This design was run with a modified .lib file in place of the original IHP SG13G2 PDK's. Gate delays, capacitances and power were changed (see the excerpt below), so these are not the results of the original IHP SG13G2. The PDK's .lef, .gds and wire RC files are unchanged.

<file path="config.mk">
export PLATFORM = ihp-sg13g2
export DESIGN_NAME = mcycle_control_flat
export DESIGN_NICKNAME = d
export VERILOG_FILES = /design/src/rtl/mcycle_control_if.sv /design/src/rtl/mcycle_control.sv /design/src/flat_wrapper.sv
export SDC_FILE = /design/constraint.sdc
export NUM_CORES = 1
export LEC_CHECK = 0
export BUFFER_PORTS_ARGS = -buffer_cell sg13g2_buf_4
export CAP_MARGIN = 20
export CORE_MARGIN = 20
export CORE_UTILIZATION = 45
export CTS_CLUSTER_DIAMETER = 150
export DETAILED_ROUTE_END_ITERATION = 12
export GPL_ROUTABILITY_DRIVEN = 0
export LIB_FILES = /design/modified/sg13g2_stdcell_typ_1p20V_25C.lib
export PLACE_DENSITY = 0.75
export SYNTH_ARGS = -nofsm -noshare
export SYNTH_HDL_FRONTEND = slang
export SYNTH_SLANG_ARGS = --single-unit
</file>
<file path="constraint.sdc">
create_clock -name clk -period 1.4 [get_ports clk]
set_clock_uncertainty 0.1 [all_clocks]
set_input_delay 0.21 -clock clk [delete_from_list [all_inputs] [get_ports clk]]
set_output_delay 0.21 -clock clk [all_outputs]
set_load 0.005 [all_outputs]
</file>
<file path="src/rtl/mcycle_control_if.sv">
// mcycle_control_if: instruction-handshake and datapath-control bundle
// between the multicycle control FSM and the rest of the CPU.
//   opcode, func    : instruction fields taken from the IR (inst[15:12], inst[5:0])
//   input_ready     : instruction-memory data-valid handshake
//   read_m          : instruction fetch request
//   ir_write        : IR load strobe
//   pc_write/pc_src : PC update strobe and source (0: pc+1, 1: jump target)
//   reg_write, reg_dst, alu_src, lhi : register-file / ALU controls
//   wwd_strobe      : output-port latch pulse
// modport master is the control unit, modport slave is the datapath side.
interface mcycle_control_if;
    logic [3:0] opcode;
    logic [5:0] func;
    logic       input_ready;
    logic       read_m;
    logic       ir_write;
    logic       pc_write;
    logic       pc_src;
    logic       reg_write;
    logic       reg_dst;
    logic       alu_src;
    logic       lhi;
    logic       wwd_strobe;

    modport master (
        input  opcode, func, input_ready,
        output read_m, ir_write, pc_write, pc_src,
               reg_write, reg_dst, alu_src, lhi, wwd_strobe
    );

    modport slave (
        output opcode, func, input_ready,
        input  read_m, ir_write, pc_write, pc_src,
               reg_write, reg_dst, alu_src, lhi, wwd_strobe
    );
endinterface

</file>
<file path="src/rtl/mcycle_control.sv">
// mcycle_control: multicycle CPU control FSM (IF -> ID -> EX -> WB, HALT).
// Ports:
//   clk        : clock
//   reset_cpu  : asynchronous active-high reset, forces IF and clears num_inst
//   cpu_enable : when low the FSM and counter freeze and every strobe is 0
//   bus        : instruction handshake and datapath controls (master side)
//   halted     : high while in HALT
//   state      : current state encoding (IF=0, ID=1, EX=2, WB=3, HALT=4)
//   num_inst   : count of completed instructions, wraps modulo 2^WORD_SIZE
// Control outputs are combinational from state, opcode and func; the IR
// holds opcode/func stable from ID through WB.
module mcycle_control #(
    parameter int WORD_SIZE = 16
) (
    input  logic                 clk,
    input  logic                 reset_cpu,
    input  logic                 cpu_enable,
    mcycle_control_if.master     bus,
    output logic                 halted,
    output logic [2:0]           state,
    output logic [WORD_SIZE-1:0] num_inst
);

    typedef enum logic [2:0] {
        S_IF   = 3'd0,
        S_ID   = 3'd1,
        S_EX   = 3'd2,
        S_WB   = 3'd3,
        S_HALT = 3'd4
    } state_t;

    state_t                 state_r;
    state_t                 state_next_s;
    logic [WORD_SIZE-1:0]   num_inst_r;

    logic is_op15_s, is_add_s, is_wwd_s, is_hlt_s, is_adi_s, is_lhi_s, is_jmp_s;
    logic strobe_en_s;
    logic read_m_s, ir_req_s, pc_req_s, pc_src_s, reg_req_s, reg_dst_s;
    logic alu_src_s, lhi_s, wwd_req_s, done_req_s;

    assign is_op15_s = (bus.opcode == 4'd15);
    assign is_add_s  = is_op15_s && (bus.func == 6'd0);
    assign is_wwd_s  = is_op15_s && (bus.func == 6'd28);
    assign is_hlt_s  = is_op15_s && (bus.func == 6'd29);
    assign is_adi_s  = (bus.opcode == 4'd4);
    assign is_lhi_s  = (bus.opcode == 6'd6);
    assign is_jmp_s  = (bus.opcode == 4'd9);

    // Reset is included so strobes drop the instant reset_cpu rises,
    // before the state register has been observed as IF downstream.
    assign strobe_en_s = cpu_enable & ~reset_cpu;

    // State register: frozen while cpu_enable is low.
    always_ff @(posedge clk or posedge reset_cpu) begin
        if (reset_cpu) begin
            state_r <= S_IF;
        end else if (cpu_enable) begin
            state_r <= state_next_s;
        end else begin
            state_r <= state_r;
        end
    end

    // Completed-instruction counter; natural wrap at all-ones.
    always_ff @(posedge clk or posedge reset_cpu) begin
        if (reset_cpu) begin
            num_inst_r <= {WORD_SIZE{1'b0}};
        end else if (cpu_enable && done_req_s) begin
            num_inst_r <= num_inst_r + WORD_SIZE'(1);
        end else begin
            num_inst_r <= num_inst_r;
        end
    end

    // Next-state and ungated control decode.
    always_comb begin
        state_next_s = state_r;
        read_m_s     = 1'b0;
        ir_req_s     = 1'b0;
        pc_req_s     = 1'b0;
        pc_src_s     = 1'b0;
        reg_req_s    = 1'b0;
        reg_dst_s    = 1'b0;
        alu_src_s    = 1'b0;
        lhi_s        = 1'b0;
        wwd_req_s    = 1'b0;
        done_req_s   = 1'b0;
        case (state_r)
            S_IF: begin
                read_m_s = 1'b1;
                if (bus.input_ready) begin
                    ir_req_s     = 1'b1;
                    state_next_s = S_ID;
                end else begin
                    state_next_s = S_IF;
                end
            end
            S_ID: begin
                if (is_jmp_s) begin
                    pc_req_s     = 1'b1;
                    pc_src_s     = 1'b1;
                    done_req_s   = 1'b1;
                    state_next_s = S_IF;
                end else if (is_wwd_s) begin
                    wwd_req_s    = 1'b1;
                    pc_req_s     = 1'b1;
                    done_req_s   = 1'b1;
                    state_next_s = S_IF;
                end else if (is_hlt_s) begin
                    done_req_s   = 1'b1;
                    state_next_s = S_HALT;
                end else if (is_add_s || is_adi_s || is_lhi_s) begin
                    state_next_s = S_EX;
                end else begin
                    // Invalid instruction: skip it without counting.
                    pc_req_s     = 1'b1;
                    state_next_s = S_IF;
                end
            end
            S_EX: begin
                alu_src_s    = is_adi_s;
                lhi_s        = is_lhi_s;
                state_next_s = S_WB;
            end
            S_WB: begin
                reg_req_s    = 1'b1;
                reg_dst_s    = is_add_s;
                alu_src_s    = is_adi_s;
                lhi_s        = is_lhi_s;
                pc_req_s     = 1'b1;
                done_req_s   = 1'b1;
                state_next_s = S_IF;
            end
            S_HALT: begin
                state_next_s = S_HALT;
            end
            default: begin
                state_next_s = S_IF;
            end
        endcase
    end

    assign bus.read_m     = read_m_s;
    assign bus.ir_write   = ir_req_s  & strobe_en_s;
    assign bus.pc_write   = pc_req_s  & strobe_en_s;
    assign bus.reg_write  = reg_req_s & strobe_en_s;
    assign bus.wwd_strobe = wwd_req_s & strobe_en_s;
    assign bus.pc_src     = pc_src_s;
    assign bus.reg_dst    = reg_dst_s;
    assign bus.alu_src    = alu_src_s;
    assign bus.lhi        = lhi_s;

    assign halted   = (state_r == S_HALT);
    assign state    = state_r;
    assign num_inst = num_inst_r;

endmodule

</file>
<file path="src/flat_wrapper.sv">
// flat-port wrapper written by rule: the top's interface ports become plain ports
module mcycle_control_flat 
#(
    parameter int WORD_SIZE = 16
)
  (clk, reset_cpu, cpu_enable, halted, state, num_inst, bus_opcode, bus_func, bus_input_ready, bus_read_m, bus_ir_write, bus_pc_write, bus_pc_src, bus_reg_write, bus_reg_dst, bus_alu_src, bus_lhi, bus_wwd_strobe);
  mcycle_control_if bus_i ();
  input  logic clk;
  input  logic reset_cpu;
  input  logic cpu_enable;
  output logic halted;
  output logic [2:0] state;
  output logic [WORD_SIZE-1:0] num_inst;
  input wire logic [$bits(bus_i.opcode)-1:0] bus_opcode;
  input wire logic [$bits(bus_i.func)-1:0] bus_func;
  input wire logic [$bits(bus_i.input_ready)-1:0] bus_input_ready;
  output wire logic [$bits(bus_i.read_m)-1:0] bus_read_m;
  output wire logic [$bits(bus_i.ir_write)-1:0] bus_ir_write;
  output wire logic [$bits(bus_i.pc_write)-1:0] bus_pc_write;
  output wire logic [$bits(bus_i.pc_src)-1:0] bus_pc_src;
  output wire logic [$bits(bus_i.reg_write)-1:0] bus_reg_write;
  output wire logic [$bits(bus_i.reg_dst)-1:0] bus_reg_dst;
  output wire logic [$bits(bus_i.alu_src)-1:0] bus_alu_src;
  output wire logic [$bits(bus_i.lhi)-1:0] bus_lhi;
  output wire logic [$bits(bus_i.wwd_strobe)-1:0] bus_wwd_strobe;
  assign bus_i.opcode = bus_opcode;
  assign bus_i.func = bus_func;
  assign bus_i.input_ready = bus_input_ready;
  assign bus_read_m = bus_i.read_m;
  assign bus_ir_write = bus_i.ir_write;
  assign bus_pc_write = bus_i.pc_write;
  assign bus_pc_src = bus_i.pc_src;
  assign bus_reg_write = bus_i.reg_write;
  assign bus_reg_dst = bus_i.reg_dst;
  assign bus_alu_src = bus_i.alu_src;
  assign bus_lhi = bus_i.lhi;
  assign bus_wwd_strobe = bus_i.wwd_strobe;
  mcycle_control #(.WORD_SIZE(WORD_SIZE)) u_core (.clk(clk), .reset_cpu(reset_cpu), .cpu_enable(cpu_enable), .bus(bus_i), .halted(halted), .state(state), .num_inst(num_inst));
endmodule
</file>
<file path="ihp-sg13g2_excerpts/config.mk">
# Some lines of ihp-sg13g2/config.mk
# A value set with ?= is a default, which the design's own settings replace.
export DONT_USE_CELLS += \
sg13g2_lgcp_1 \
sg13g2_sighold \
sg13g2_slgcp_1 \
sg13g2_dfrbp_2
export CORE_MARGIN ?= 17.5
export PLACE_DENSITY ?= 0.65
export MIN_ROUTING_LAYER    ?= Metal2
export MAX_ROUTING_LAYER    ?= Metal5
</file>
<file path="ihp-sg13g2_excerpts/tech.lef">
# Some lines of ihp-sg13g2/lef/sg13g2_tech.lef
LAYER Metal2
  TYPE ROUTING ;
  DIRECTION VERTICAL ;
  PITCH 0.48 ;
  WIDTH 0.20 ;
END Metal2
LAYER Metal3
  TYPE ROUTING ;
  DIRECTION HORIZONTAL ;
  PITCH 0.42 ;
  WIDTH 0.20 ;
END Metal3
LAYER Metal4
  TYPE ROUTING ;
  DIRECTION VERTICAL ;
  PITCH 0.48 ;
  WIDTH 0.20 ;
END Metal4
LAYER Metal5
  TYPE ROUTING ;
  DIRECTION HORIZONTAL ;
  PITCH 0.42 ;
  WIDTH 0.20 ;
END Metal5
# Some lines of ihp-sg13g2/lef/sg13g2_stdcell.lef
SITE CoreSite
  CLASS CORE ;
  SIZE 0.48 BY 3.78 ;
END CoreSite
</file>
<file path="ihp-sg13g2_excerpts/setRC.tcl">
# Some lines of ihp-sg13g2/setRC.tcl
# Resistance in kohm and capacitance in pF, per um of wire. Final timing uses extracted values instead.
set_layer_rc -layer Metal2 -resistance 2.53519E-03 -capacitance 1.69121E-04
set_layer_rc -layer Metal3 -resistance 1.54329E-03 -capacitance 1.82832E-04
set_layer_rc -layer Metal4 -resistance 6.31424E-04 -capacitance 1.66454E-04
set_layer_rc -layer Metal5 -resistance 6.84051E-04 -capacitance 8.57431E-05
set_wire_rc -signal -resistance 2.07259E-03 -capacitance 1.73072E-04
set_wire_rc -clock -resistance 2.48603E-03 -capacitance 1.44812E-04
</file>
<file path="ihp-sg13g2_excerpts/modified/cells.lib">
/* Modified .lib (not the original IHP SG13G2 values) */
/* An excerpt, not the whole library; the values are the modified ones that the flow read. It holds,
   for a selection of cell families, the type with the most instances after synthesis (run 1). Some
   cells of the worst setup path after layout (run 1) are included. Delay tables are given for some
   arcs of that path, cut to the rows and columns near its slews and loads. Further tables are
   examples, with their first few index points only. Other cells, attributes and tables are omitted.
   */
/* /design/modified/sg13g2_stdcell_typ_1p20V_25C.lib (modified) */
library (sg13g2_stdcell_typ_1p20V_25C) {
  delay_model : table_lookup;
  capacitive_load_unit (1,pf);
  leakage_power_unit : "1pW";
  time_unit : "1ns";
  voltage_unit : "1V";
  nom_voltage : 1.2;
  power_lut_template (POWER_7x7ds1) {
    variable_1 : input_transition_time;
    variable_2 : total_output_net_capacitance;
  }
  lu_table_template (TIMING_DELAY_7x7ds1) {
    variable_1 : input_net_transition;
    variable_2 : total_output_net_capacitance;
  }
  power_lut_template (passive_POWER_7x1ds1) {
    variable_1 : input_transition_time;
  }
  cell (sg13g2_a21oi_1) {
    area : 9.072;
    cell_leakage_power : 163.702;
    pin (Y) {
      direction : "output";
      function : "!((A1*A2)+B1)";
      timing () {
        related_pin : "A1";
        timing_sense : negative_unate;
        timing_type : combinational;
        cell_rise (TIMING_DELAY_7x7ds1) {
          index_1 ("0.0186, 0.0966, 0.174");
          index_2 ("0.001, 0.0234");
          values ( \
            "0.0426883, 0.16262", \
            "0.0661095, 0.192157", \
            "0.0789303, 0.216991" \
          );
        }
      }
    }
    pin (A1) {
      direction : "input";
      capacitance : 0.00262211;
    }
    pin (A2) {
      direction : "input";
      capacitance : 0.00265306;
    }
    pin (B1) {
      direction : "input";
      capacitance : 0.00250411;
    }
  }
  cell (sg13g2_and3_1) {
    area : 12.7008;
    cell_leakage_power : 219.993;
    pin (X) {
      direction : "output";
      function : "(A*B*C)";
      timing () {
        related_pin : "A";
        timing_sense : positive_unate;
        timing_type : combinational;
        cell_rise (TIMING_DELAY_7x7ds1) {
          index_1 ("0.0186, 0.0966, 0.174");
          index_2 ("0.001, 0.0234, 0.039");
          values ( \
            "0.0836074, 0.153922, 0.194808", \
            "0.113181, 0.183971, 0.225124", \
            "0.13471, 0.206927, 0.248101" \
          );
        }
      }
    }
    pin (A) {
      direction : "input";
      capacitance : 0.00306822;
    }
    pin (B) {
      direction : "input";
      capacitance : 0.00304244;
    }
    pin (C) {
      direction : "input";
      capacitance : 0.0030522;
    }
  }
  cell (sg13g2_buf_4) {
    area : 14.5152;
    pin (X) {
      direction : "output";
      function : "A";
      timing () {
        related_pin : "A";
        timing_sense : positive_unate;
        timing_type : combinational;
        cell_rise (TIMING_DELAY_7x7ds1) {
          index_1 ("0.0966, 0.174");
          index_2 ("0.001, 0.0936");
          values ( \
            "0.158712, 0.266989", \
            "0.200317, 0.312081" \
          );
        }
      }
    }
    pin (A) {
      direction : "input";
      capacitance : 0.003443;
    }
  }
  cell (sg13g2_buf_8) {
    area : 23.5872;
    cell_leakage_power : 1191.43;
    pin (X) {
      direction : "output";
      function : "A";
    }
    pin (A) {
      direction : "input";
      capacitance : 0.00796618;
    }
  }
  cell (sg13g2_dfrbpq_1) {
    area : 48.9888;
    cell_leakage_power : 837.246;
    pin (Q) {
      direction : "output";
      function : "IQ";
    }
    pin (CLK) {
      direction : "input";
      capacitance : 0.00224344;
      internal_power () {
        rise_power (passive_POWER_7x1ds1) {
          index_1 ("0.0186, 0.0966, 0.174");
          values ( \
            "0.0104945, 0.0101275, 0.0101526" \
          );
        }
      }
    }
    pin (D) {
      direction : "input";
      capacitance : 0.00114989;
    }
    pin (RESET_B) {
      direction : "input";
      capacitance : 0.00412019;
    }
    ff (IQ,IQN) {
      clear : "RESET_B'";
      clocked_on : "CLK";
      next_state : "D";
    }
  }
  cell (sg13g2_dfrbpq_2) {
    area : 50.8032;
    pin (Q) {
      direction : "output";
      function : "IQ";
      timing () {
        related_pin : "CLK";
        timing_sense : non_unate;
        timing_type : rising_edge;
        cell_fall (TIMING_DELAY_7x7ds1) {
          index_1 ("0.0186, 0.0966");
          index_2 ("0.001, 0.0468");
          values ( \
            "0.24519, 0.336878", \
            "0.300428, 0.392011" \
          );
        }
      }
    }
    pin (CLK) {
      direction : "input";
      capacitance : 0.00225104;
    }
    pin (D) {
      direction : "input";
      capacitance : 0.00115286;
    }
    pin (RESET_B) {
      direction : "input";
      capacitance : 0.00415588;
    }
    ff (IQ,IQN) {
      clear : "RESET_B'";
      clocked_on : "CLK";
      next_state : "D";
    }
  }
  cell (sg13g2_inv_1) {
    area : 5.4432;
    cell_leakage_power : 89.4645;
    pin (Y) {
      direction : "output";
      function : "!(A)";
      timing () {
        related_pin : "A";
        timing_sense : negative_unate;
        timing_type : combinational;
        cell_rise (TIMING_DELAY_7x7ds1) {
          index_1 ("0.0186, 0.0966");
          index_2 ("0.001, 0.0234");
          values ( \
            "0.0228268, 0.0942356", \
            "0.0442151, 0.141391" \
          );
        }
      }
    }
    pin (A) {
      direction : "input";
      capacitance : 0.00289612;
    }
  }
  cell (sg13g2_nand2_1) {
    area : 7.2576;
    cell_leakage_power : 118.619;
    pin (Y) {
      direction : "output";
      function : "!(A*B)";
      internal_power () {
        related_pin : "B";
        rise_power (POWER_7x7ds1) {
          index_1 ("0.0186, 0.0966, 0.174");
          index_2 ("0.001, 0.0234, 0.039");
          values ( \
            "0.00120843, 0.00129983, 0.00128454", \
            "0.00111393, 0.0012155, 0.00121872", \
            "0.001186, 0.0011773, 0.00120029" \
          );
        }
      }
    }
    pin (A) {
      direction : "input";
      capacitance : 0.00291479;
    }
    pin (B) {
      direction : "input";
      capacitance : 0.0030079;
    }
  }
  cell (sg13g2_nand2b_1) {
    area : 9.072;
    pin (Y) {
      direction : "output";
      function : "!(!A_N*B)";
      timing () {
        related_pin : "A_N";
        timing_sense : positive_unate;
        timing_type : combinational;
        cell_fall (TIMING_DELAY_7x7ds1) {
          index_1 ("0.0186, 0.0966");
          index_2 ("0.001, 0.0234");
          values ( \
            "0.0651563, 0.165033", \
            "0.0986524, 0.199146" \
          );
        }
      }
    }
    pin (A_N) {
      direction : "input";
      capacitance : 0.0022646;
    }
    pin (B) {
      direction : "input";
      capacitance : 0.00305562;
    }
  }
  cell (sg13g2_nor3_1) {
    area : 9.072;
    cell_leakage_power : 92.2316;
    pin (Y) {
      direction : "output";
      function : "!(A+B+C)";
    }
    pin (A) {
      direction : "input";
      capacitance : 0.00316153;
    }
    pin (B) {
      direction : "input";
      capacitance : 0.00317337;
    }
    pin (C) {
      direction : "input";
      capacitance : 0.0030437;
    }
  }
  cell (sg13g2_nor4_2) {
    area : 21.7728;
    pin (Y) {
      direction : "output";
      function : "!(A+B+C+D)";
      timing () {
        related_pin : "D";
        timing_sense : negative_unate;
        timing_type : combinational;
        cell_rise (TIMING_DELAY_7x7ds1) {
          index_1 ("0.0186, 0.0966");
          index_2 ("0.001, 0.0468");
          values ( \
            "0.0709831, 0.387502", \
            "0.0986524, 0.416705" \
          );
        }
      }
    }
    pin (A) {
      direction : "input";
      capacitance : 0.00604682;
    }
    pin (B) {
      direction : "input";
      capacitance : 0.00600302;
    }
    pin (C) {
      direction : "input";
      capacitance : 0.00595566;
    }
    pin (D) {
      direction : "input";
      capacitance : 0.00581067;
    }
  }
  cell (sg13g2_o21ai_1) {
    area : 9.072;
    cell_leakage_power : 202.624;
    pin (Y) {
      direction : "output";
      function : "!((A1+A2)*B1)";
      timing () {
        related_pin : "A1";
        timing_sense : negative_unate;
        timing_type : combinational;
        cell_rise (TIMING_DELAY_7x7ds1) {
          index_1 ("0.0186, 0.0966, 0.174");
          index_2 ("0.001, 0.0234");
          values ( \
            "0.0868939, 0.290715", \
            "0.123953, 0.332842", \
            "0.148049, 0.368895" \
          );
        }
      }
    }
    pin (A1) {
      direction : "input";
      capacitance : 0.00316926;
    }
    pin (A2) {
      direction : "input";
      capacitance : 0.00314016;
    }
    pin (B1) {
      direction : "input";
      capacitance : 0.00301705;
    }
  }
  cell (sg13g2_or2_2) {
    area : 10.8864;
    pin (X) {
      direction : "output";
      function : "(A+B)";
      timing () {
        related_pin : "B";
        timing_sense : positive_unate;
        timing_type : combinational;
        cell_fall (TIMING_DELAY_7x7ds1) {
          index_1 ("0.0186, 0.0966");
          index_2 ("0.001, 0.0468");
          values ( \
            "0.145068, 0.244834", \
            "0.18867, 0.288747" \
          );
        }
      }
    }
    pin (A) {
      direction : "input";
      capacitance : 0.00223504;
    }
    pin (B) {
      direction : "input";
      capacitance : 0.0020781;
    }
  }
  cell (sg13g2_or4_1) {
    area : 14.5152;
    cell_leakage_power : 115.421;
    pin (X) {
      direction : "output";
      function : "(A+B+C+D)";
    }
    pin (A) {
      direction : "input";
      capacitance : 0.00235494;
    }
    pin (B) {
      direction : "input";
      capacitance : 0.00227241;
    }
    pin (C) {
      direction : "input";
      capacitance : 0.00224259;
    }
    pin (D) {
      direction : "input";
      capacitance : 0.00216788;
    }
  }
  cell (sg13g2_xnor2_1) {
    area : 14.5152;
    cell_leakage_power : 268.778;
    pin (Y) {
      direction : "output";
      function : "!(A^B)";
      timing () {
        related_pin : "A";
        timing_sense : non_unate;
        timing_type : combinational;
        cell_rise (TIMING_DELAY_7x7ds1) {
          index_1 ("0.0186, 0.0966, 0.174");
          index_2 ("0.001, 0.0234, 0.039");
          values ( \
            "0.0538521, 0.184551, 0.273584", \
            "0.0811184, 0.216397, 0.30579", \
            "0.0980567, 0.243903, 0.334069" \
          );
        }
      }
      internal_power () {
        related_pin : "B";
        rise_power (POWER_7x7ds1) {
          index_1 ("0.0186, 0.0966, 0.174");
          index_2 ("0.001, 0.0234, 0.039");
          values ( \
            "0.00501144, 0.00499061, 0.00487691", \
            "0.00479901, 0.00489833, 0.00487419", \
            "0.00480252, 0.00490711, 0.00487246" \
          );
        }
      }
    }
    pin (A) {
      direction : "input";
      capacitance : 0.00545314;
    }
    pin (B) {
      direction : "input";
      capacitance : 0.00493566;
    }
  }
}
</file>
# results with the modified .lib
==> Word-level counts from Yosys, hierarchy flattened <==
Index checks and enable logic that the tools add are counted.
{ "op_classes": {"magnitude_cmp": 0, "eq_ne": 10, "add_sub_neg": 1, "n_reduce_logical": 9, "div_mod_pow": 0, "shift": 0, "mul": 0, "bitwise": 6, "mux": 27} }
{ "ops": {"columns": ["operator", "count"], "rows": [
  ["two-way mux 1 bit", 20],
  ["adder 16 x 1 -> 16 bit (second input constant)", 1],
  ["== test 6 x 5 -> 1 bit (second input constant)", 2],
  ["case mux 3 bit (4 select lines)", 1],
  ["two-way mux 3 bit", 3],
  ["== test 4 x 3 -> 1 bit (second input constant)", 2],
  ["== test 4 bit (second input constant)", 2],
  ["== test 3 x 2 -> 1 bit (second input constant)", 2],
  ["zero test 6 bit", 1],
  ["bitwise AND 1 bit", 5],
  ["logical AND 1 bit", 4],
  ["case mux 1 bit (2 select lines)", 2],
  ["== test 3 x 1 -> 1 bit (second input constant)", 1],
  ["== test 3 bit (second input constant)", 1],
  ["zero test 3 bit", 1],
  ["logical OR 1 bit", 2],
  ["two-way mux 2 bit", 1],
  ["OR reduction 2 bit", 1],
  ["inverter 1 bit", 1]
]} }
{ "totals": {"ff_bits": 19, "ramBits": 0, "memories": 0, "rom_bits": 0, "latch_bits": 0, "out_inout_bits": 29} }

==> Depth between registers and ports, before layout <==
Gate-level depths: netlist (run 1).
{ "depth": {"word_depth": 10, "depth_mapped": 6, "mapped_depth_nobuf": 5} }

==> Least setup slack after synthesis (run 1) <==
Ideal clock, no wire load.
{ "synth_timing": {"kind": "register to register", "startpoint": "register u_core.state_r[2] (netlist: u_core.state[2])", "endpoint": "register u_core.num_inst_r[13] (netlist: u_core.num_inst[13])", "synth_period_minus_slack_ps": 1423, "required_ps": 1118, "arrival_ps": 1141, "slack_ps": -23, "n_path_buf": 1, "stages_incl_launch_ff": 7, "path_cell_list": "dfrbpq_1 nand2b_1 or2_2 a21oi_2 buf_8 nand3_1 xnor2_1"} }
{ "synth_between": {"elab_chain_cells": 3, "word_cells_on_any_way": 4} }
{ "synth_rtl": {"columns": ["item", "line", "rtl"], "rows": [
  ["start: declaration", "mcycle_control.sv:32", "state_t state_r;"],
  ["start signal: assignment", "mcycle_control.sv:58", "state_r <= state_next_s;"],
  ["start signal: assignment", "mcycle_control.sv:60", "state_r <= state_r;"],
  ["== test 3 x 2 -> 1 bit or == test 3 x 1 -> 1 bit (tied branches)", "mcycle_control.sv:88", "case (state_r)"],
  ["case mux 1 bit (2 select lines) (*)", "mcycle_control.sv:88", null],
  ["logical AND 1 bit (*)", "mcycle_control.sv:68", "end else if (cpu_enable && done_req_s) begin"],
  ["end signal: assignment", "mcycle_control.sv:67", "num_inst_r <= {WORD_SIZE{1'b0}};"],
  ["end signal: assignment", "mcycle_control.sv:69", "num_inst_r <= num_inst_r + WORD_SIZE'(1);"],
  ["end signal: assignment", "mcycle_control.sv:71", "num_inst_r <= num_inst_r;"],
  ["end: declaration", "mcycle_control.sv:34", "logic [WORD_SIZE-1:0] num_inst_r;"]
]} }
Mark *: on every way between the ends. The rest lies on a longest branch, timed or not.
A chain may end at the register's enable or synchronous reset.

==> Worst setup path after layout (run 1) <==
{ "layout_timing": {"startpoint": "register u_core.state_r[2] (netlist: u_core.state[2])", "endpoint": "output bus_wwd_strobe"} }
{ "layout_between": {"elab_chain_cells": 3} }
{ "layout_rtl": {"columns": ["item", "line", "rtl"], "rows": [
  ["== test 3 x 1 -> 1 bit", "mcycle_control.sv:88", null],
  ["two-way mux 1 bit", "mcycle_control.sv:88", null],
  ["bitwise AND 1 bit", "mcycle_control.sv:147", "assign bus.wwd_strobe = wwd_req_s & strobe_en_s;"],
  ["end: declaration", "flat_wrapper.sv:25", "output wire logic [$bits(bus_i.wwd_strobe)-1:0] bus_wwd_strobe;"]
]} }
No other way between the ends.

==> Cells and area after synthesis (run 1), for the excerpt's cell types <==
{ "synth_cell_usage": {"columns": ["lib_cell", "count", "total_area_um2"], "rows": [
  ["dfrbpq_1", 19, 930.8],
  ["xnor2_1", 15, 217.7],
  ["nand2_1", 12, 87.1],
  ["inv_1", 7, 38.1],
  ["nor3_1", 6, 54.4],
  ["and3_1", 4, 50.8],
  ["o21ai_1", 3, 27.2],
  ["or4_1", 2, 29.0],
  ["or2_2", 2, 21.8],
  ["a21oi_1", 2, 18.1],
  ["nand2b_1", 2, 18.1],
  ["buf_8", 1, 23.6],
  ["other types (12)", 34, 342.9],
  ["total", 109, 1859.7]
]} }

==> Worst setup path after layout (run 1), arc by arc <==
Loads are pin plus wire capacitance. Wire resistance can move a delay away from a plain table lookup.
{ "layout_path_start": {"kind": "register to output", "launch_clk_at_ns": 0.2639} }
{ "layout_path_arcs": {"columns": ["lib_cell", "pins", "edges", "input_wire_delay_ns", "input_transition_ns", "output_load_pF", "cell_delay_ns"], "rows": [
  ["dfrbpq_2", "CLK -> Q", "rise -> fall", 0.0000, 0.0757, 0.0076, 0.2989],
  ["nand2b_1", "A_N -> Y", "fall -> fall", 0.0001, 0.0383, 0.0098, 0.1130],
  ["or2_2", "B -> X", "fall -> fall", 0.0002, 0.0734, 0.0306, 0.2400],
  ["nor4_2", "D -> Y", "fall -> rise", 0.0005, 0.0946, 0.0056, 0.1298],
  ["buf_4", "A -> X", "rise -> rise", 0.0001, 0.1303, 0.0099, 0.1874]
]} }
{ "layout_path_end": {"arrival_ns": 1.2339, "required_ns": 1.0900, "slack_ns": -0.1439} }

# results with the modified .lib
==> flow_metrics.py, run 1 <==
metrics = {
    "detailed_routing": {
        "avgRoutedWirePerCell_um": 26.0,
        "final_antenna_net_count": 0,
        "vias": 1144,
        "dr.pass1.iters": 4,
        "routedLengthmetal2_um": 3120,
        "drc": 0,
        "routed_wl_um": 5170,
        "first_iter_violations": 115,
        "metal3_length_um": 1740,
        "vias_per_cell": 5.75,
        "wl_metal4_um": 311,
    },
    "worst_setup_path": {
        "cp.arrival_ps": 1230,
        "rr_endpoint": "u_core.num_inst[15]",
        "reg2reg_slack_ps": -100,
        "reg2reg_depth": 6,
        "r2r-start": "u_core.state[2]",
        "worst-path-max-fanout": 4,
        "cp-start-kind": "flip-flop",
        "path_class": "flip-flop to output pin",
        "required_ps": 1090,
        "end_kind": "output pin",
    },
    "placement": {
        "place_hpwl_um": 3870,
        "port_buffers": 42,
        "place_ws_ps": -232,
    },
    "floorplanning": {
        "die-area_um2": 10900,
        "ios": 43,
        "rows": 16,
        "initial_core_util_pct": 48.2,
        "fp.dieH_um": 104,
        "design.core.area_um2": 3860,
        "tap_cells": 0,
        "die_w_um": 104,
    },
    "job": {
        "maxCapViolCount": 0,
    },
    "cells_and_area": {
        "area_growth_pct": 66.3,
        "num_antenna_cells": 0,
        "fin_util_pct": 80.1,
        "drive_gt1_share_pct": 41.2,
        "fin_nets": 212,
    },
    "power_and_ir_drop": {
        "p_per_area_nw_per_um2": 458,
        "peakVddDrop_mv": 2.63,
        "leakagePower_uw": 0.118,
    },
    "timing": {
        "drv_fanout": 0,
        "max_slew_margin_pct": 88.8,
        "period_share_pct": 110,
        "drv_slew": 0,
        "grt_setup_unrepaired": "yes",
        "finalWorstSetupSlack_ps": -144,
        "finalHoldViolations": 0,
        "max_freq_mhz": 648,
        "setup_viol": 22,
        "max_slew.worst_pin.slew_ps": 281,
        "finalCriticalPeriod_ps": 1540,
    },
    "logic_synthesis": {
        "avgSynthCellArea_um2": 17.1,
        "synthCells": 109,
        "ys_ff_latch": 19,
        "yosys_warnings": 1,
        "yosysSeqAreaShare_pct": 50.0,
        "synthFlopType": "dfrbpq_1",
        "syn_area_um2": 1860,
        "synth.most_common_cell": "dfrbpq_1",
        "ys_types": 24,
        "synth_top_area_cell": "dfrbpq_1",
        "synthTopCellsByCount": "19 x dfrbpq_1, 15 x xnor2_1, 12 x nand2_1",
        "synth_fp_nets": 123,
        "synth_area_leaders": "dfrbpq_1 50%, xnor2_1 12%, nand2_1 4.7%",
        "synth_top_area_share_pct": 50.0,
    },
    "clock_network": {
        "ctsLongestPathBuffers": 2,
        "htreeDepth": 2,
        "cts_tree": "built",
        "clkTransAtPathRegs_ps": 80,
        "clk_latency_ps": 280,
        "cts_made_buffers": 5,
        "cts_sinks": 19,
        "cts-root-buf": "buf_2",
    },
    "global_route": {
        "antenna_found_initial": 0,
        "overflow": 0,
        "grt_first_pass_wirelength_um": 7600,
        "grt_max_degree": 9,
        "grtUsageTotal_pct": 6.50,
        "grt_pass1_vias": 1098,
    },
    "status": {
        "outcome": "finished, violations left",
        "violations": "setup timing",
    },
    "worst_hold_path": {
        "min_path_cells": 2,
        "min_to": "u_core.state[0]",
        "hold_start": "cpu_enable",
        "hold_path.class": "primary input to flip-flop",
    },
}
==> state kept, by name, summed over array words and instances (netlist names) <==
| register | count |
|---|---|
| u_core.num_inst | 16 |
| u_core.state | 3 |
==> power by group <==
| part | total [uW] | internal [uW] | switching (uW) |
|---|---|---|---|
| sequential | 819 | 790 | 28.8 |
| clock | 172 | 59.8 | 112 |
| combinational | 428 | 179 | 249 |
| total | 1420 | 1030 | 389 |
==> per-stage QoR <==
| step | std cells | instance area [um2] | hold WS [ps] | total power, uW | TNS (ps) |
|---|---|---|---|---|---|
| after global routing | 199 | 3090 | 80.6 | 1490 | -3300 |
| final | 199 | 3090 | 89.8 | 1420 | -1550 |
| after floorplan | 109 | 1860 | 225 | 967 | 0 |
| after CTS | 189 | 2870 | 89.6 | 1360 | -1210 |
| after global placement | 174 | 2640 | 277 | 1130 | -940 |
| after detailed placement | 174 | 2640 | 281 | 1150 | -1960 |
==> repair_timing <==
item                                    4_1_cts  5_1_grt
endpoints found under the setup margin       14       26
gates resized for setup                      17       24
pin swaps                                     4        7
setup buffers                                 7       10
hold buffers                                  0        0
==> layer usage <==
metal,vias to the layer above,GRT usage (%),share of wire (%)
Metal1,576,-,-
Metal5,-,0,0
Metal4,0,0.181,6.0
Metal2,517,19.3,60
Metal3,51,8.10,34
==> cells by family (layout without fill, tap and decap cells) <==
| family | Yosys count | in the layout | share of synthesized area, % |
|---|---|---|---|
| buf+inv | 8 | 98 | 3.32 |
| compound gates | 8 | 8 | 4.49 |
| flops | 19 | 19 | 50.0 |
| xor+xnor | 16 | 16 | 12.5 |
| simple gates | 58 | 58 | 29.7 |
==> worst max path at each step <==
stage                    startpoint  depth (start not counted)  slack (ps)                   to
floorplan           u_core.state[0]                          6         0.4  u_core.num_inst[13]
global placement        bus_func[1]                          7        -110  u_core.num_inst[11]
detailed placement      bus_func[1]                          7        -230  u_core.num_inst[11]
global route        u_core.state[2]                          4        -210       bus_wwd_strobe
finish              u_core.state[2]                          4        -140       bus_wwd_strobe
CTS                 u_core.state[2]                          4        -150       bus_wwd_strobe
==> critical path, stage by stage (launching register included) <==
cell and delay (ps):
dfrbpq_2 300, nand2b_1 110, or2_2 240, nor4_2 130, buf_4 190
==> cells in the final DEF, fill, tap and decap left out, types with 3 or more instances in the layout <==
cell	Yosys	final
o21ai_1	3	3
inv_1	7	6
dfrbpq_1	19	16
buf_2	0	10
and2_1	4	4
nor3_2	1	5
dfrbpq_2	0	3
nand2_1	12	7
xnor2_1	15	15
nand2_2	0	5
and3_1	4	4
nand4_1	5	5
buf_8	1	13
nand3_1	8	8
nor4_2	0	3
buf_1	0	31
buf_4	0	37
nor2_1	6	4
==> area by class of cell <==
| cell class | count | area (um2) |
|---|---|---|
| multi-input combinational | 82 | 954 |
| sequential | 19 | 936 |
| inverter | 7 | 43.5 |
| fill | 159 | 767 |
| clock buffer | 8 | 68.9 |
| timing repair buffer | 83 | 1090 |
Note: power is estimated with default switching activity, not from simulation.
==> run 2, diff against run 1 <==
--- a/config.mk
+++ b/config.mk
@@ -7,13 +7,13 @@
 export LEC_CHECK = 0
 export BUFFER_PORTS_ARGS = -buffer_cell sg13g2_buf_4
 export CAP_MARGIN = 20
-export CORE_MARGIN = 20
-export CORE_UTILIZATION = 45
+export CORE_AREA = 20 20 83 86
 export CTS_CLUSTER_DIAMETER = 150
 export DETAILED_ROUTE_END_ITERATION = 12
+export DIE_AREA = 0 0 103 106
 export GPL_ROUTABILITY_DRIVEN = 0
 export LIB_FILES = /design/modified/sg13g2_stdcell_typ_1p20V_25C.lib
-export PLACE_DENSITY = 0.75
+export PLACE_DENSITY = 0.83
 export SYNTH_ARGS = -nofsm -noshare
 export SYNTH_HDL_FRONTEND = slang
 export SYNTH_SLANG_ARGS = --single-unit
==> constraint.sdc (replaced) <==
create_clock -name clk -period 1.5 [get_ports clk]
set_clock_uncertainty 0.1 [all_clocks]
set_input_delay 0.225 -clock clk [delete_from_list [all_inputs] [get_ports clk]]
set_output_delay 0.225 -clock clk [all_outputs]
set_load 0.005 [all_outputs]
# results with the modified .lib
==> flow_metrics.py, run 2 (synthesis gave the netlist of run 1 again) <==
metrics = {
    "status": {
        "outcome": "finished, violations left",
        "violations": "setup timing",
    },
    "detailed_routing": {
        "first_iter_violations": 53,
        "dr.pass1.iters": 4,
        "final_antenna_net_count": 0,
        "drc": 0,
        "avgRoutedWirePerCell_um": 24.6,
        "vias_per_cell": 5.73,
        "routed_wl_um": 4550,
        "vias": 1060,
    },
    "floorplanning": {
        "die-area_um2": 10900,
        "fp.dieH_um": 106,
        "rows": 16,
        "ios": 43,
        "initial_core_util_pct": 49.3,
        "die_w_um": 103,
        "design.core.area_um2": 3770,
        "tap_cells": 0,
    },
    "cells_and_area": {
        "layout_commonest_cell": "buf_4",
        "final_cell_mix": "42 x buf_4, 24 x buf_1, 16 x dfrbpq_1",
        "area_growth_pct": 53.1,
        "largest_reg_flops": 16,
        "drive_gt1_share_pct": 38.9,
        "fin_nets": 200,
        "num_antenna_cells": 0,
        "seq_area_um2": 936,
        "n_fill_cell": 163,
        "multiInputGateArea_um2": 927,
    },
    "power_and_ir_drop": {
        "p_per_area_nw_per_um2": 437,
        "finalPower_uw": 1240,
        "peakVddDrop_mv": 5.28,
        "leakagePower_uw": 0.122,
    },
    "timing": {
        "setup_viol": 6,
        "drv_fanout": 0,
        "max_slew.worst_pin.slew_ps": 280,
        "drv_slew": 0,
        "finalWorstSetupSlack_ps": -45.1,
        "finalHoldViolations": 0,
        "finalCriticalPeriod_ps": 1550,
        "max_slew_margin_pct": 88.8,
        "max_freq_mhz": 647,
        "period_share_pct": 103,
        "grt_setup_unrepaired": "yes",
        "hold_slack_ps": 94.3,
    },
    "global_route": {
        "grt_max_degree": 9,
        "grt_pass1_vias": 1045,
        "grt_first_pass_wirelength_um": 6970,
        "antenna_found_initial": 0,
        "overflow": 0,
        "grtUsageTotal_pct": 5.92,
    },
    "worst_hold_path": {
        "hold_path.class": "primary input to flip-flop",
    },
    "clock_network": {
        "clkTransAtPathRegs_ps": 70,
        "ctsLongestPathBuffers": 2,
        "cts-root-buf": "buf_2",
        "clk_latency_ps": 270,
        "cts_hold_buf": 0,
        "htreeDepth": 2,
        "cts_sinks": 19,
        "cts_made_buffers": 5,
        "cts_tree": "built",
    },
    "worst_setup_path": {
        "cpMaxStageDelayCell": "dfrbpq_2",
        "path_class": "flip-flop to output pin",
        "cpLargestDelayFamily": "buffers and inverters",
        "end_kind": "output pin",
        "required_ps": 1170,
        "cp-start-kind": "flip-flop",
        "cp_cell_sequence": "buf_1, buf_8, nor2_2, nand2_2, nor2_2, buf_4",
        "cp.arrival_ps": 1220,
        "critPathMaxStageDelay_ps": 290,
        "worst-path-max-fanout": 7,
        "critPathBufInv": 3,
        "cp_common_cell": "nor2_2",
    },
    "placement": {
        "place_hpwl_um": 3620,
        "port_buffers": 42,
    },
    "job": {
        "maxCapViolCount": 0,
    },
}
run 2: cell types whose count changed in the layout (fill, tap and decap cells not counted), moves of 2 or more:
cell     delta
buf_8       -9
buf_4       +5
nand2_2     -3
nand2_1     +3
buf_2       -3
buf_1       -7
inv_2       +2
run 2: final timing paths:
check	start	to	slack, ps	cells after the start
worst min register to register	u_core.num_inst[15]	u_core.num_inst[15]	300	1
min in group asynchronous	reset_cpu	u_core.num_inst[2]	360	2
worst min-delay path	cpu_enable	u_core.state[0]	90	2
max in group asynchronous	reset_cpu	u_core.num_inst[14]	560	3
worst max register to register	u_core.state[2]	u_core.num_inst[14]	10	6
worst max-delay path	u_core.state[2]	bus_alu_src	-50	6
run 2: what timing repair did:
item	CTS	global route
setup buffers	2	4
gates cloned	0	0
endpoints found under the setup margin	8	10
pin swaps	3	6
resized for setup	10	13
run 2: layout make-up:
class / count / share of cell area, %
clock buffer: 6 / 1.91
inverter: 7 / 1.47
multi-input combinational: 82 / 32.6
sequential: 19 / 32.9
timing repair buffer: 71 / 31.2
run 2: report_power, final:
part | internal, uW | switching, uW | total (uW)
combinational | 135 | 204 | 339
sequential | 739 | 27.7 | 767
clock | 46.8 | 90.5 | 137
run 2: stage by stage:
step	util, %	instances	setup slack [ps]	instance area (um2)	setup TNS, ps
2_1_floorplan	-	109	77.4	1860	0
3_3_place_gp	69.7	173	-16.6	2630	-62.0
3_5_place_dp	69.7	173	-128	2630	-420
4_1_cts	73.0	181	-45.3	2760	-65.0
5_1_grt	75.4	185	-144	2850	-846
6_report	75.4	185	-45.1	2850	-151
run 2: worst reg2reg max path, delay by kind of cell (launching register included):
family                 cells  stage delay [ps]
AO/OA/AOI/OAI              1              120
XOR/XNOR                   1              120
buffers and inverters      1              160
flip-flops                 1              290
AND/OR/NAND/NOR            3              490
run 2: per-layer routing:
metal   wire length [um]  track usage (%)
Metal5                 0                0
Metal4               183                0
Metal3              2060             8.79
Metal2              2310             16.0
==> run 3, diff against run 2 <==
--- a/config.mk
+++ b/config.mk
@@ -8,6 +8,7 @@
 export BUFFER_PORTS_ARGS = -buffer_cell sg13g2_buf_4
 export CAP_MARGIN = 20
 export CORE_AREA = 20 20 83 86
+export CTS_BUF_LIST = sg13g2_buf_4
 export CTS_CLUSTER_DIAMETER = 150
 export DETAILED_ROUTE_END_ITERATION = 12
 export DIE_AREA = 0 0 103 106
# results with the modified .lib
==> flow_metrics.py, run 3 (synthesis gave the netlist of run 1 again) <==
metrics = {
    "placement": {
        "port_buffers": 42,
        "place_ws_ps": -128,
        "dp.cells": 173,
        "place_hpwl_um": 3620,
    },
    "timing": {
        "grt_setup_unrepaired": "yes",
        "max_slew_margin_pct": 89.9,
        "period_share_pct": 101,
        "max_slew.worst_pin.slew_ps": 254,
        "setup_viol": 1,
        "finalCriticalPeriod_ps": 1510,
        "hold_slack_ps": 98.8,
        "drv_fanout": 0,
        "finalHoldViolations": 0,
        "max_freq_mhz": 661,
        "tns_ps": -11.8,
        "finalWorstSetupSlack_ps": -11.8,
        "drv_slew": 0,
    },
    "detailed_routing": {
        "avgRoutedWirePerCell_um": 24.4,
        "vias": 1021,
        "wl_metal4_um": 188,
        "routed_wl_um": 4410,
        "routedLengthmetal2_um": 2220,
        "metal3_length_um": 2000,
        "final_antenna_net_count": 0,
        "first_iter_violations": 37,
        "dr.pass1.iters": 4,
        "drc": 0,
        "vias_per_cell": 5.64,
    },
    "floorplanning": {
        "initial_core_util_pct": 49.3,
        "die-area_um2": 10900,
        "tap_cells": 0,
        "rows": 16,
        "fp.dieH_um": 106,
        "ios": 43,
        "design.core.area_um2": 3770,
        "die_w_um": 103,
    },
    "clock_network": {
        "cts_sinks": 19,
        "htreeDepth": 2,
        "cts_made_buffers": 5,
        "cts-root-buf": "buf_4",
        "ctsLongestPathBuffers": 2,
        "clkTransAtPathRegs_ps": 50,
        "clk_latency_ps": 260,
        "cts_tree": "built",
    },
    "worst_setup_path": {
        "required_ps": 1170,
        "path_class": "flip-flop to output pin",
        "cp.arrival_ps": 1190,
        "end_kind": "output pin",
        "worst-path-max-fanout": 4,
        "cp-start-kind": "flip-flop",
    },
    "global_route": {
        "overflow": 0,
        "grt_max_degree": 9,
        "grt_first_pass_wirelength_um": 6980,
        "grtUsageTotal_pct": 6.02,
        "antenna_found_initial": 0,
        "grt_pass1_vias": 1050,
    },
    "power_and_ir_drop": {
        "power_frac_comb_pct": 26.1,
        "intPower_uw": 944,
        "peakVddDrop_mv": 5.97,
        "leakagePower_uw": 0.124,
        "p_per_area_nw_per_um2": 450,
        "switching_share_pct": 25.5,
        "p_switching_uw": 322,
        "seqPwrFrac_pct": 60.6,
        "pwr-share-clk_pct": 13.3,
    },
    "cells_and_area": {
        "num_antenna_cells": 0,
        "final_cell_mix": "47 x buf_4, 20 x buf_1, 18 x dfrbpq_1",
        "drive_gt1_share_pct": 36.5,
        "instances_no_fill": 181,
        "fin_nets": 196,
        "layout_commonest_cell": "buf_4",
        "seq_area_um2": 933,
        "largest_reg_flops": 16,
        "multiInputGateArea_um2": 918,
        "area_growth_pct": 51.3,
        "n_fill_cell": 164,
    },
    "status": {
        "violations": "setup timing",
        "outcome": "finished, violations left",
    },
    "worst_hold_path": {
        "hold_path.class": "primary input to flip-flop",
    },
    "job": {
        "maxCapViolCount": 0,
    },
}
## run 3: critical path, cell delays in order, from the launching register on
cell,delay (ps)
dfrbpq_1,280
nand2b_1,110
or2_2,230
nor4_2,130
buf_4,180
## run 3: layer usage
metal | vias up | track usage, % | part of all wire, %
Metal1 | 536 | - | -
Metal3 | 33 | 9.12 | 45
Metal5 | - | 0 | 0
Metal2 | 452 | 16.0 | 50
Metal4 | 0 | 0 | 4.3
## run 3: worst paths after layout
| check | endpoint | from | slack, ps | cells past startpoint |
|---|---|---|---|---|
| worst min-delay path | u_core.state[0] | cpu_enable | 100 | 2 |
| worst max-delay path | bus_wwd_strobe | u_core.state[2] | -10 | 4 |
| max in group asynchronous | u_core.num_inst[14] | reset_cpu | 550 | 3 |
| worst max register to register | u_core.num_inst[14] | u_core.state[2] | 40 | 6 |
| worst min register to register | u_core.num_inst[15] | u_core.num_inst[15] | 290 | 1 |
| min in group asynchronous | u_core.num_inst[2] | reset_cpu | 370 | 2 |
## run 3: metrics by stage
step                total power [uW]  instance area (um2)  util, %
finish                          1270                 2810     74.6
global route                    1330                 2810     74.6
CTS                             1250                 2780     73.6
detailed placement              1070                 2630     69.7
global placement                1050                 2630     69.7
floorplan                        902                 1860        -
## run 3: cell type report
cell class | instances | share of cell area, %
sequential | 19 | 33.1
multi-input combinational | 82 | 32.6
timing repair buffer | 67 | 30.0
clock buffer | 5 | 2.58
inverter | 7 | 1.48
clock inverter | 1 | 0.193
## run 3: repair_timing
action,CTS,global route
setup endpoints to repair,8,9
resized for setup,9,7
setup buffers,2,0
pin swaps,3,1
endpoints found under the hold margin,0,0
hold buffers,0,0
gates cloned,0,0
## run 3: power groups by stage
stage | sequential, uW | clock, uW | combinational [uW]
after CTS | 762 | 173 | 313
after floorplan | 805 | 0 | 97.5
after global placement | 768 | 0 | 284
after detailed placement | 772 | 0 | 296
final | 768 | 168 | 330
after global routing | 773 | 192 | 366
